<file path="src/rtl/ssd1306_pkg.sv">
// ssd1306_pkg: shared constants, command ROM and sequencer states for the SSD1306 streamer.
// Revision 1.0
`default_nettype none

package ssd1306_pkg;

  localparam int CMD_BYTES = 6;
  localparam int FB_BYTES  = 512;

  // Column 0..127, page 0..3; the panel is left in horizontal addressing mode.
  localparam logic [7:0] CMD_ROM [CMD_BYTES] = '{8'h21, 8'h00, 8'h7F, 8'h22, 8'h00, 8'h03};

  typedef enum logic [2:0] {
    ST_IDLE   = 3'd0,
    ST_START  = 3'd1,
    ST_LOAD_A = 3'd2,
    ST_LOAD_B = 3'd3,
    ST_SHIFT  = 3'd4,
    ST_END    = 3'd5
  } state_e;

  function automatic logic [7:0] cmd_byte(input logic [2:0] idx);
    return (idx < 3'd6) ? CMD_ROM[idx] : 8'h00;
  endfunction

endpackage

`default_nettype wire

</file>
<file path="src/rtl/spi_byte_tx.sv">
// spi_byte_tx: mode-0 SPI byte serializer, MSB first, CLK_DIV clk cycles per SCLK half-period.
// Revision 1.0
`default_nettype none

module spi_byte_tx #(
  parameter int CLK_DIV = 2
) (
  input  logic       clk,
  input  logic       reset,
  input  logic       start_i,
  input  logic [7:0] data_i,
  output logic       sclk_o,
  output logic       mosi_o,
  output logic       done_o
);

  localparam int DW = (CLK_DIV > 1) ? $clog2(CLK_DIV) : 1;
  localparam logic [DW-1:0] DIV_LAST = DW'(CLK_DIV - 1);

  logic          active_q, active_d;
  logic          sclk_q, sclk_d;
  logic          mosi_q, mosi_d;
  logic [7:0]    shreg_q, shreg_d;
  logic [2:0]    bit_cnt_q, bit_cnt_d;
  logic [DW-1:0] div_q, div_d;
  logic          w_phase_end;

  assign w_phase_end = active_q && (div_q == DIV_LAST);
  // Asserted on the last cycle of bit 0's high phase so the parent can leave SHIFT on time.
  assign done_o      = w_phase_end && sclk_q && (bit_cnt_q == 3'd0);
  assign sclk_o      = sclk_q;
  assign mosi_o      = mosi_q;

  always_comb begin
    active_d  = active_q;
    sclk_d    = sclk_q;
    mosi_d    = mosi_q;
    shreg_d   = shreg_q;
    bit_cnt_d = bit_cnt_q;
    div_d     = div_q;
    if (start_i) begin
      active_d  = 1'b1;
      sclk_d    = 1'b0;
      mosi_d    = data_i[7];
      shreg_d   = data_i;
      bit_cnt_d = 3'd7;
      div_d     = '0;
    end else if (active_q) begin
      if (w_phase_end) begin
        div_d = '0;
        if (!sclk_q) begin
          sclk_d = 1'b1;
        end else begin
          sclk_d = 1'b0;
          if (bit_cnt_q == 3'd0) begin
            active_d = 1'b0;
          end else begin
            bit_cnt_d = bit_cnt_q - 3'd1;
            mosi_d    = shreg_q[6];
            shreg_d   = {shreg_q[6:0], 1'b0};
          end
        end
      end else begin
        div_d = div_q + DW'(1);
      end
    end
  end

  always_ff @(posedge clk) begin
    if (reset) begin
      active_q  <= 1'b0;
      sclk_q    <= 1'b0;
      mosi_q    <= 1'b0;
      shreg_q   <= 8'h00;
      bit_cnt_q <= 3'd0;
      div_q     <= '0;
    end else begin
      active_q  <= active_d;
      sclk_q    <= sclk_d;
      mosi_q    <= mosi_d;
      shreg_q   <= shreg_d;
      bit_cnt_q <= bit_cnt_d;
      div_q     <= div_d;
    end
  end

endmodule

`default_nettype wire

</file>
<file path="src/rtl/ssd1306_fb_streamer.sv">
// ssd1306_fb_streamer: on a refresh edge, sends the addressing preamble then all framebuffer bytes over SPI.
// Revision 1.0
`default_nettype none

module ssd1306_fb_streamer #(
  parameter int CLK_DIV   = 2,
  parameter int FB_BYTES  = ssd1306_pkg::FB_BYTES,
  parameter int CMD_BYTES = ssd1306_pkg::CMD_BYTES
) (
  input  logic       clk,
  input  logic       reset,
  input  logic       refresh,
  input  logic       gfx_ready,
  output logic [8:0] ssd1306_addr,
  output logic       rd,
  input  logic [7:0] ssd1306_out,
  output logic       spi_cs,
  output logic       spi_sclk,
  output logic       spi_mosi,
  output logic       spi_dc,
  output logic       busy,
  output logic       done
);

  import ssd1306_pkg::*;

  localparam int TOTAL = CMD_BYTES + FB_BYTES;
  localparam int CW    = $clog2(TOTAL);

  state_e        state_q, state_d;
  logic [CW-1:0] byte_cnt_q, byte_cnt_d;
  logic          pending_q, pending_d;
  logic          refresh_r_q;
  logic          cs_q, cs_d;
  logic          dc_q, dc_d;
  logic          busy_q, busy_d;
  logic          done_q, done_d;

  logic          w_rise;
  logic          w_is_cmd;
  logic          w_load;
  logic [8:0]    w_fb_idx;
  logic          w_tx_start;
  logic [7:0]    w_tx_data;
  logic          w_tx_done;

  assign w_rise     = refresh & ~refresh_r_q;
  assign w_is_cmd   = byte_cnt_q < CW'(CMD_BYTES);
  assign w_load     = (state_q == ST_LOAD_A) || (state_q == ST_LOAD_B);
  assign w_fb_idx   = 9'(byte_cnt_q - CW'(CMD_BYTES));
  // Address is held across both load cycles so read data is valid during LOAD_B.
  assign rd           = w_load && !w_is_cmd;
  assign ssd1306_addr = rd ? w_fb_idx : 9'd0;
  assign w_tx_start = (state_q == ST_LOAD_B);
  assign w_tx_data  = w_is_cmd ? cmd_byte(byte_cnt_q[2:0]) : ssd1306_out;

  assign spi_cs = cs_q;
  assign spi_dc = dc_q;
  assign busy   = busy_q;
  assign done   = done_q;

  spi_byte_tx #(
    .CLK_DIV (CLK_DIV)
  ) u_tx (
    .clk     (clk),
    .reset   (reset),
    .start_i (w_tx_start),
    .data_i  (w_tx_data),
    .sclk_o  (spi_sclk),
    .mosi_o  (spi_mosi),
    .done_o  (w_tx_done)
  );

  always_comb begin
    state_d    = state_q;
    byte_cnt_d = byte_cnt_q;
    pending_d  = pending_q;
    cs_d       = cs_q;
    dc_d       = dc_q;
    busy_d     = busy_q;
    done_d     = 1'b0;
    case (state_q)
      ST_IDLE: begin
        if (w_rise) pending_d = 1'b1;
        if (pending_q && gfx_ready) begin
          state_d   = ST_START;
          pending_d = 1'b0;
          busy_d    = 1'b1;
        end
      end
      ST_START: begin
        cs_d       = 1'b0;
        byte_cnt_d = '0;
        state_d    = ST_LOAD_A;
      end
      ST_LOAD_A: begin
        dc_d    = !w_is_cmd;
        state_d = ST_LOAD_B;
      end
      ST_LOAD_B: begin
        state_d = ST_SHIFT;
      end
      ST_SHIFT: begin
        if (w_tx_done) begin
          if (byte_cnt_q == CW'(TOTAL - 1)) begin
            cs_d    = 1'b1;
            state_d = ST_END;
          end else begin
            byte_cnt_d = byte_cnt_q + CW'(1);
            state_d    = ST_LOAD_A;
          end
        end
      end
      ST_END: begin
        dc_d    = 1'b0;
        busy_d  = 1'b0;
        done_d  = 1'b1;
        state_d = ST_IDLE;
      end
      default: state_d = ST_IDLE;
    endcase
  end

  always_ff @(posedge clk) begin
    if (reset) begin
      state_q     <= ST_IDLE;
      byte_cnt_q  <= '0;
      pending_q   <= 1'b0;
      refresh_r_q <= 1'b0;
      cs_q        <= 1'b1;
      dc_q        <= 1'b0;
      busy_q      <= 1'b0;
      done_q      <= 1'b0;
    end else begin
      state_q     <= state_d;
      byte_cnt_q  <= byte_cnt_d;
      pending_q   <= pending_d;
      refresh_r_q <= refresh;
      cs_q        <= cs_d;
      dc_q        <= dc_d;
      busy_q      <= busy_d;
      done_q      <= done_d;
    end
  end

endmodule

`default_nettype wire

</file>
<file path="config.mk">
export PLATFORM = asap7
export DESIGN_NAME = ssd1306_fb_streamer
export DESIGN_NICKNAME = d
export VERILOG_FILES = /design/src/rtl/ssd1306_pkg.sv /design/src/rtl/spi_byte_tx.sv /design/src/rtl/ssd1306_fb_streamer.sv
export SDC_FILE = /design/constraint.sdc
export NUM_CORES = 1
export LEC_CHECK = 0
export BUFFER_PORTS_ARGS = -buffer_cell BUFx4_ASAP7_75t_R
export CAP_MARGIN = 40
export CORE_MARGIN = 2.5
export CORE_UTILIZATION = 51
export CORNER = TC
export DETAILED_ROUTE_END_ITERATION = 6
export GPL_TIMING_DRIVEN = 0
export PLACE_DENSITY = 0.82
export SYNTH_ARGS = -nofsm -noshare
export SYNTH_HDL_FRONTEND = slang
export SYNTH_SLANG_ARGS = --single-unit
</file>
<file path="constraint.sdc">
# times in ps, capacitances in fF
create_clock -name clk -period 370 [get_ports clk]
set_clock_uncertainty 5 [all_clocks]
set_input_delay 18.5 -clock clk [delete_from_list [all_inputs] [get_ports clk]]
set_output_delay 18.5 -clock clk [all_outputs]
set_load 0.5 [all_outputs]
</file>
# Yosys cells after proc, flatten, opt, wreduce, memory -nomap -nowiden
# Memories as Yosys holds them, arrays and structs flattened.
# Index checks and enable logic that the tools add are counted.
# classes
add_sub_neg,4
n_lt_le_gt_ge,3
eq_ne,11
muxes,43
n_bitwise,3
reduce_logical,24
# op_table
op,n
$mux 7,5
$mux 8,4
$mux 3,8
$mux 10,2
$pmux 10 s2,1
$mux 1,18
$pmux 3 s5,1
$reduce_bool 2->1,7
$add 10x1->10 const B,1
$eq 10x10->1 const B,1
$lt 10x3->1 const B,1
$mux 9,1
$sub 9x3->9 const B,1
$reduce_and 2->1,4
$eq 3x2->1 const B,2
$eq 3x3->1 const B,2
$logic_not 3->1,2
$ne 2x2->1 const B,3
$pmux 1 s2,3
$reduce_and 3->1,2
$logic_and 1x1->1,5
$ge 4x4->1 const B,1
$ne 2x1->1 const B,2
$not 3->4,1
other kinds (10),10
# totals
reg_bits,33
mem_bits_ro,64
output_inout_bits,16
elab_cells,103
n_memories,1
# mem_list
memory,depth,width,rd,rd_clocked_by_memory_dff,write_ports,line_no,source
(no name shown),8,8,1,0,0,ssd1306_pkg.sv:23,return (idx < 3'd6) ? CMD_ROM[idx] : 8'h00;

# Depth between registers and ports, before layout
# Gate-level depths: netlist of run 1.
# depth
depth_word,7
mapped_depth,6
ltp_nobuf,5

# Modules after synthesis
# Synthesis of run 1 repeated with hierarchy kept, for this count alone.
# unflattened
cells_unflattened,263
hier_area_um2,31.551
# modules_own_cells
mod,instances,cells_each,area_each_um2,seq_area_each_um2
ssd1306_fb_streamer,1,186,20.660,5.540
spi_byte_tx,1,77,10.891,4.082

# Worst setup path before layout of run 1
# No wires, ideal clock.
# synth_path
path_type,register to register
from,register byte_cnt_q[5]
to,register byte_cnt_q[9]
setup_ps,20.2
arrival_time_ps,254.0
t_required_ps,344.8
path_slack_ps,90.8
stages_incl_launch_ff,6
synth_period_minus_slack_ps,279.2
cell_sequence,DFFHQNx1 > AND4x2 > AND5x2 > OA21x2 > OR2x2 > OA211x2
# synth_between
elab_chain_cells,4
# synth_lines
element,line_no,source
start: declaration,ssd1306_fb_streamer.sv:31,"logic [CW-1:0] byte_cnt_q, byte_cnt_d;"
start signal: assignment,ssd1306_fb_streamer.sv:136,byte_cnt_q <= byte_cnt_d;
$add 10x1->10,ssd1306_fb_streamer.sv:109,byte_cnt_d = byte_cnt_q + CW'(1);
$mux 10,ssd1306_fb_streamer.sv:105,if (byte_cnt_q == CW'(TOTAL - 1)) begin
$mux 10,ssd1306_fb_streamer.sv:104,if (w_tx_done) begin
$pmux 10 s2,ssd1306_fb_streamer.sv:82,case (state_q)
# Several ways; a longest one is shown, not always the timed one. The select of a mux whose other input is x is not followed.
# A chain may end at the register's enable or synchronous reset.

# Final worst setup path of run 1
# layout_path
from,register byte_cnt_q[2]
to,output port ssd1306_addr[3]
# layout_between
elab_chain_cells,4
# layout_lines
element,line_no,source
$lt 10x3->1,ssd1306_fb_streamer.sv:48,assign w_is_cmd = byte_cnt_q < CW'(CMD_BYTES);
$logic_not 1->1,ssd1306_fb_streamer.sv:52,assign rd = w_load && !w_is_cmd;
$logic_and 1x1->1,ssd1306_fb_streamer.sv:52,
$mux 9 *,ssd1306_fb_streamer.sv:53,assign ssd1306_addr = rd ? w_fb_idx : 9'd0;
end: declaration,ssd1306_fb_streamer.sv:14,"output logic [8:0] ssd1306_addr,"
# Mark *: on every way between the ends. The rest lies on a longest branch, timed or not.

==> results of run 1 <==
per-stage QoR:
step | std cells | hold WS, ps
2_1_floorplan | 234 | 20.5
3_3_place_gp | 315 | 46.6
3_5_place_dp | 315 | 47.0
4_1_cts | 327 | 1.96
5_1_grt | 330 | 6.09
6_report | 330 | 8.25
power by group:
| part | total (W) | switching (W) | internal, W |
|---|---|---|---|
| registers | 0.000108 | 0.00000109 | 0.000107 |
| logic | 0.0000197 | 0.00000876 | 0.0000109 |
| clock network | 0.0000588 | 0.0000364 | 0.0000224 |
registers in the layout (all words and copies together) (netlist names):
signal          cells
spi_dc              1
done                1
busy                1
u_tx.active_q       1
spi_cs              1
u_tx.sclk_o         1
u_tx.div_q          1
pending_q           1
refresh_r_q         1
u_tx.mosi_o         1
u_tx.bit_cnt_q      3
byte_cnt_q         10
u_tx.shreg_q        7
state_q             3
worst max-delay path by stage:
stage / start / to / slack, ps / cells after the start
2_1_floorplan: byte_cnt_q[5] / byte_cnt_q[9] / 91 / 5
3_3_place_gp: byte_cnt_q[3] / ssd1306_addr[3] / 53 / 7
3_5_place_dp: byte_cnt_q[3] / ssd1306_addr[6] / 53 / 7
4_1_cts: byte_cnt_q[3] / ssd1306_addr[6] / 5 / 7
5_1_grt: byte_cnt_q[2] / ssd1306_addr[6] / 3 / 7
6_report: byte_cnt_q[2] / ssd1306_addr[3] / 15 / 7
repair_timing:
item / in CTS / in global routing
endpoints found under the hold margin: 4 / 1
endpoints found under the setup margin: 9 / 9
hold buffers: 4 / 1
pin swaps: 0 / 0
setup buffers: 0 / 2
gates resized for setup: 2 / 0
metal layers:
layer / vias up / track usage (%) / share of wire, %
M5: 0 / 1.23 / 2.6
M6: 0 / 0 / 0
M2: 1227 / 9.92 / 39
M1: 912 / - / -
M7: - / 0 / 0
M3: 124 / 9.11 / 50
M4: 25 / 1.47 / 7.1
worst max-delay path, stage by stage (launching register included):
cell and delay [ps]:
DFFHQNx1 67, OA21x2 31, BUFx2 33, NAND3x2 32
AND3x1 35, BUFx2 33, OA21x2 25, BUFx4 22
area by class of cell:
| type | count | area [um2] | area share, % |
|---|---|---|---|
| clock inverter | 1 | 0.0729 | 0.208 |
| timing repair buffer | 34 | 3.30 | 9.42 |
| sequential | 33 | 9.64 | 27.5 |
| inverter | 18 | 0.787 | 2.25 |
| buffer | 12 | 1.40 | 4.00 |
| tap | 54 | 1.57 | 4.50 |
| multi-input combinational | 171 | 17.7 | 50.5 |
| clock buffer | 7 | 0.554 | 1.58 |
cells in the final DEF, fill, tap and decap left out, drive strengths merged, types with 3 or more instances in the layout:
cell type	synthesis	final
AO21	18	18
AOI21	13	13
AND4	4	4
NAND2	16	16
BUF	12	53
OR4	9	9
INV	18	19
AND2	14	14
OA21	15	15
DFFHQN	33	33
AND3	18	18
OA211	16	16
NOR2	12	12
OR3	13	13
XNOR2	3	3
OR2	5	5
NAND3	3	3
logic make-up (layout without fill, tap and decap cells):
logic type,after synthesis,after routing,share of synthesized area [%]
simple gates,98,98,32.0
compound gates,68,68,25.0
flops,33,33,32.8
buf+inv,30,72,7.45
xor+xnor,5,5,2.73
==> flow_summary_export.csv, run 1 <==
group,metric,value,unit
yosys,synth_seq_cells,33,
floorplanning,dieArea,158,um2
finish,insertedDiodeCount,0,
yosys,yosysUniqueCellTypes,30,
clock_tree,numCtsBuffers,5,
worst_setup_path,worstSetupPathType,"reg2out",
drt,wl_per_cell,1.84,um
finish,stdcell_area,35.0,um2
drt,ant_nets,0,
place,gp_congestion,0.551,
global_route,grt_max_degree,11,
timing,setup_violations,0,
drt,wl_m2,239,um
yosys,synth_area_leaders,"DFFHQNx1 (33%), OA211x2 (6.4%), AND3x1 (5.4%), AO21x1 (5.4%), OA21x2 (5.2%)",
clock_tree,clkLatencyLatePin,52,ps
yosys,synth.most_common_cell,"DFFHQNx1",
worst_setup_path,startpoint_type,"flop",
yosys,yosysTopAreaCell,"DFFHQNx1",
hold_path,min_to,"byte_cnt_q[2]",
worst_setup_path,worstPathArrival,332,ps
drt,route.vias.total,2288,
yosys,yosys_warnings,1,
clock_tree,cts.sinks,33,
worst_setup_path,timing.rr.end,"byte_cnt_q[9]",
worst_setup_path,reg2reg_depth,5,
yosys,async_reset_ff_share,0,%
timing,rsz0062_at_grt,"false",
timing,max_freq,2820,MHz
status,run_status,"complete, no violations",
worst_setup_path,cp-end-kind,"output pin",
place,post-place-ws,53.0,ps
yosys,synth.top_cell.area_share,32.8,%
clock_tree,cts_tree,"done",
floorplanning,initial_utilization,53.6,%
drt,drt-initial-drc-count,42,
hold_path,whs_path_depth,4,
finish,finalNetCount,287,
yosys,syn-cell-area,29.4,um2
yosys,syn_avg_cell_area,0.125,um2
floorplanning,core_area,54.7,um2
hold_path,min_path_type,"in2reg",
yosys,yosys-top-cells-count,"DFFHQNx1 (33), AND3x1 (18), AO21x1 (18), INVx1 (18)",
worst_setup_path,required,347,ps
clock_tree,clkTransAtPathRegs,32,ps
clock_tree,cts-root-buf,"BUFx2",
global_route,grt_pass1_wl,957,um
timing,worstMarginPinSlew,73.3,ps
pwr,power_leakage,38.7,nW
drt,routed_wl,608,um
pwr,irDropWorstVdd,1460,uV
timing,maxSlewViolCount,0,
floorplanning,die_x,12.6,um
place,hpwl,455,um
worst_setup_path,reg2reg_from,"byte_cnt_q[5]",
global_route,grt_overflow,0,
yosys,synth_fp_nets,246,
floorplanning,die_y,12.6,um
place,port_buffers,27,
timing,finalHoldViolations,0,
pwr,total_power,0.000187,W
finish,syn_to_final_growth,19.2,%
clock_tree,cts_max_path_buffers,2,
pwr,p_per_area,5340,mW/mm2
drt,drc,0,
global_route,track_usage,4.51,%
drt,drt_pass1_iterations,4,
place,dpl-instance-area,33.7,um2
timing,worst_slack,14.8,ps
timing,period_minus_slack,355,ps
timing,max_slew_margin,77.1,%
finish,final.fill_count,303,
finish,final_util,63.9,%
drt,m3_length,307,um
drt,routed_via_density,6.93,
yosys,synth-main-ff-cell,"DFFHQNx1",
timing,fin_tns_setup,0,ps
worst_setup_path,reg2reg_slack,68,ps
clock_tree,ctsHtreeMaxLevel,2,
global_route,grt_pass1_vias,1995,
job,drv_cap,0,
yosys,ys_seq_area_share,32.8,%
yosys,synthCells,234,
drt,route.m4.wl,43,um
finish,drive_above_1_share,42.4,%
floorplanning,num_rows,27,
timing,period_share,96.0,%
floorplanning,io_pins,28,
worst_setup_path,critPathMaxFanout,10,
hold_path,min_from,"reset",
No activity file was read; power rests on OpenSTA's default activity.
==> run 2, diff against run 1 <==
--- a/config.mk
+++ b/config.mk
@@ -12,6 +12,7 @@
 export CORNER = TC
 export DETAILED_ROUTE_END_ITERATION = 6
 export GPL_TIMING_DRIVEN = 0
+export MAX_ROUTING_LAYER = M5
 export PLACE_DENSITY = 0.82
 export SYNTH_ARGS = -nofsm -noshare
 export SYNTH_HDL_FRONTEND = slang
==> run 2 against run 1 <==
Effect of this change: first-iteration DRC count is 26% higher; register-to-register slack about the same; die area stayed put; sequential power about the same; design area did not move; final cell count unchanged; clock power about the same; total power about the same; worst hold slack worse by 1.5 ps; global-route usage rose by 1.4 points; via count down 1.5%; largest cell class unchanged; highest routed layer unchanged.
==> flow_summary_export.csv, run 2 (synthesis gave the netlist of run 1 again) <==
group,metric,value,unit
worst_setup_path,reg2reg_slack,67,ps
finish,insertedDiodeCount,0,
finish,drive_above_1_share,42.4,%
floorplanning,dieArea,158,um2
hold_path,min_from,"reset",
floorplanning,io_pins,28,
floorplanning,num_rows,27,
place,port_buffers,27,
finish,multi_input_area,17.7,um2
timing,max_freq,2810,MHz
worst_setup_path,cp-end-kind,"output pin",
clock_tree,cts.sinks,33,
timing,period_share,96.2,%
worst_setup_path,required,347,ps
global_route,grt_pass1_wl,955,um
finish,top_regs,"byte_cnt_q: 10 flops, u_tx.shreg_q: 7 flops",
pwr,power_leakage,38.7,nW
pwr,p_int,0.000140,W
timing,fin_tns_setup,0,ps
clock_tree,cts-root-buf,"BUFx2",
place,hpwl,455,um
finish,seqCellArea,9.64,um2
drt,ant_nets,0,
drt,route.vias.total,2253,
place,gp_congestion,0.595,
pwr,sw_frac_of_total,24.8,%
drt,drc,0,
finish,top_register,"byte_cnt_q",
timing,rsz0062_at_grt,"false",
timing,setup_violations,0,
clock_tree,cts_max_path_buffers,2,
global_route,grt_pass1_vias,2001,
drt,routed_wl,607,um
drt,drt-initial-drc-count,53,
finish,syn_to_final_growth,19.2,%
global_route,track_usage,5.86,%
pwr,clkPwrFrac,31.5,%
timing,maxSlewViolCount,0,
timing,max_slew_margin,77.1,%
finish,final.fill_count,303,
finish,finalNetCount,287,
worst_setup_path,crit_path_start,"byte_cnt_q[2]",
pwr,seqPwrFrac,58.0,%
pwr,p_comb_share,10.5,%
finish,stdcell_area,35.0,um2
worst_setup_path,reg2reg_from,"byte_cnt_q[5]",
global_route,grt_overflow,0,
drt,wl_per_cell,1.84,um
pwr,p_per_area,5340,mW/mm2
place,dpl-instance-area,33.7,um2
finish,final_common_cell,"DFFHQNx1",
drt,drt_pass1_iterations,4,
worst_setup_path,worstSetupPathType,"reg2out",
global_route,grt_max_degree,11,
drt,routed_via_density,6.83,
timing,whs,6.76,ps
floorplanning,die_x,12.6,um
status,run_status,"complete, no violations",
timing,finalHoldViolations,0,
pwr,irDropWorstVdd,1460,uV
clock_tree,cts_tree,"done",
timing,period_minus_slack,356,ps
pwr,p_switching,0.0000463,W
finish,final_cell_mix,"DFFHQNx1 (32), BUFx4 (27), INVx1 (18), AND3x1 (18), AO21x1 (18)",
floorplanning,die_y,12.6,um
worst_setup_path,worstPathArrival,333,ps
clock_tree,clkLatencyLatePin,53,ps
floorplanning,core_area,54.7,um2
worst_setup_path,reg2reg_depth,5,
job,drv_cap,0,
clock_tree,numCtsBuffers,5,
hold_path,min_path_type,"in2reg",
floorplanning,initial_utilization,53.6,%
clock_tree,ctsHtreeMaxLevel,2,
finish,largest_reg_flops,10,
worst_setup_path,startpoint_type,"flop",
hold_path,whs_path_depth,4,
worst_setup_path,critPathMaxFanout,10,
timing,worstMarginPinSlew,73.3,ps
clock_tree,clkTransAtPathRegs,33,ps
==> run 2: cell counts in the layout (fill, tap and decap cells not counted) <==
No cell type changed its count.
==> run 2: area by class of cell <==
type	instances	share of cell area, %
plain buffers	12	4.00
clock buffers	7	1.58
clock inverters	1	0.208
inverters	18	2.25
multi-input cells	171	50.5
flip-flops and latches	33	27.5
well taps	54	4.50
repair buffers	34	9.42
==> run 2: final timing paths <==
kind / end
worst max-delay path: ssd1306_addr[3]
worst min-delay path: byte_cnt_q[2]
worst max register to register: byte_cnt_q[1]
worst min register to register: busy
==> run 2: power groups by stage <==
| stage | combinational (W) | sequential, W | clock (W) |
|---|---|---|---|
| after global placement | 0.0000188 | 0.000113 | 0 |
| after detailed placement | 0.0000190 | 0.000113 | 0 |
| final | 0.0000196 | 0.000108 | 0.0000589 |
| after CTS | 0.0000196 | 0.000108 | 0.0000591 |
| after global routing | 0.0000207 | 0.000108 | 0.0000620 |
| after floorplan | 0.0000125 | 0.000113 | 0 |
==> run 2: timing repair <==
| action | in CTS | in global routing |
|---|---|---|
| resized for setup | 2 | 0 |
| gates cloned | 0 | 0 |
| setup buffers | 0 | 2 |
| hold endpoints to repair | 4 | 1 |
| hold buffers | 4 | 1 |
| endpoints found under the setup margin | 9 | 9 |
==> run 2: worst max-delay path, stage by stage (launching register included) <==
cell	delay, ps
DFFHQNx1	67
OA21x2	31
BUFx2	33
NAND3x2	32
AND3x1	35
BUFx2	33
OA21x2	25
BUFx4	22
==> run 2: per-layer routing <==
layer | part of all wire (%) | vias up | wire length, um | global-route usage, %
M3 | 50 | 119 | 305 | 9.11
M5 | 2.5 | 0 | 15 | 1.18
M2 | 39 | 1193 | 238 | 9.96
M4 | 7.7 | 29 | 47 | 1.47
M6 | 0 | 0 | 0 | -
M1 | - | 912 | - | -
M7 | 0 | - | 0 | -
==> run 2: per-stage QoR <==
stage / power (W) / setup slack [ps] / util (%) / instances
after floorplan: 0.000125 / 90.8 / - / 234
after global placement: 0.000132 / 53.0 / 61.6 / 315
after detailed placement: 0.000132 / 53.0 / 61.6 / 315
after CTS: 0.000187 / 5.25 / 63.5 / 327
after global routing: 0.000191 / 2.56 / 63.9 / 330
final: 0.000187 / 13.9 / 63.9 / 330
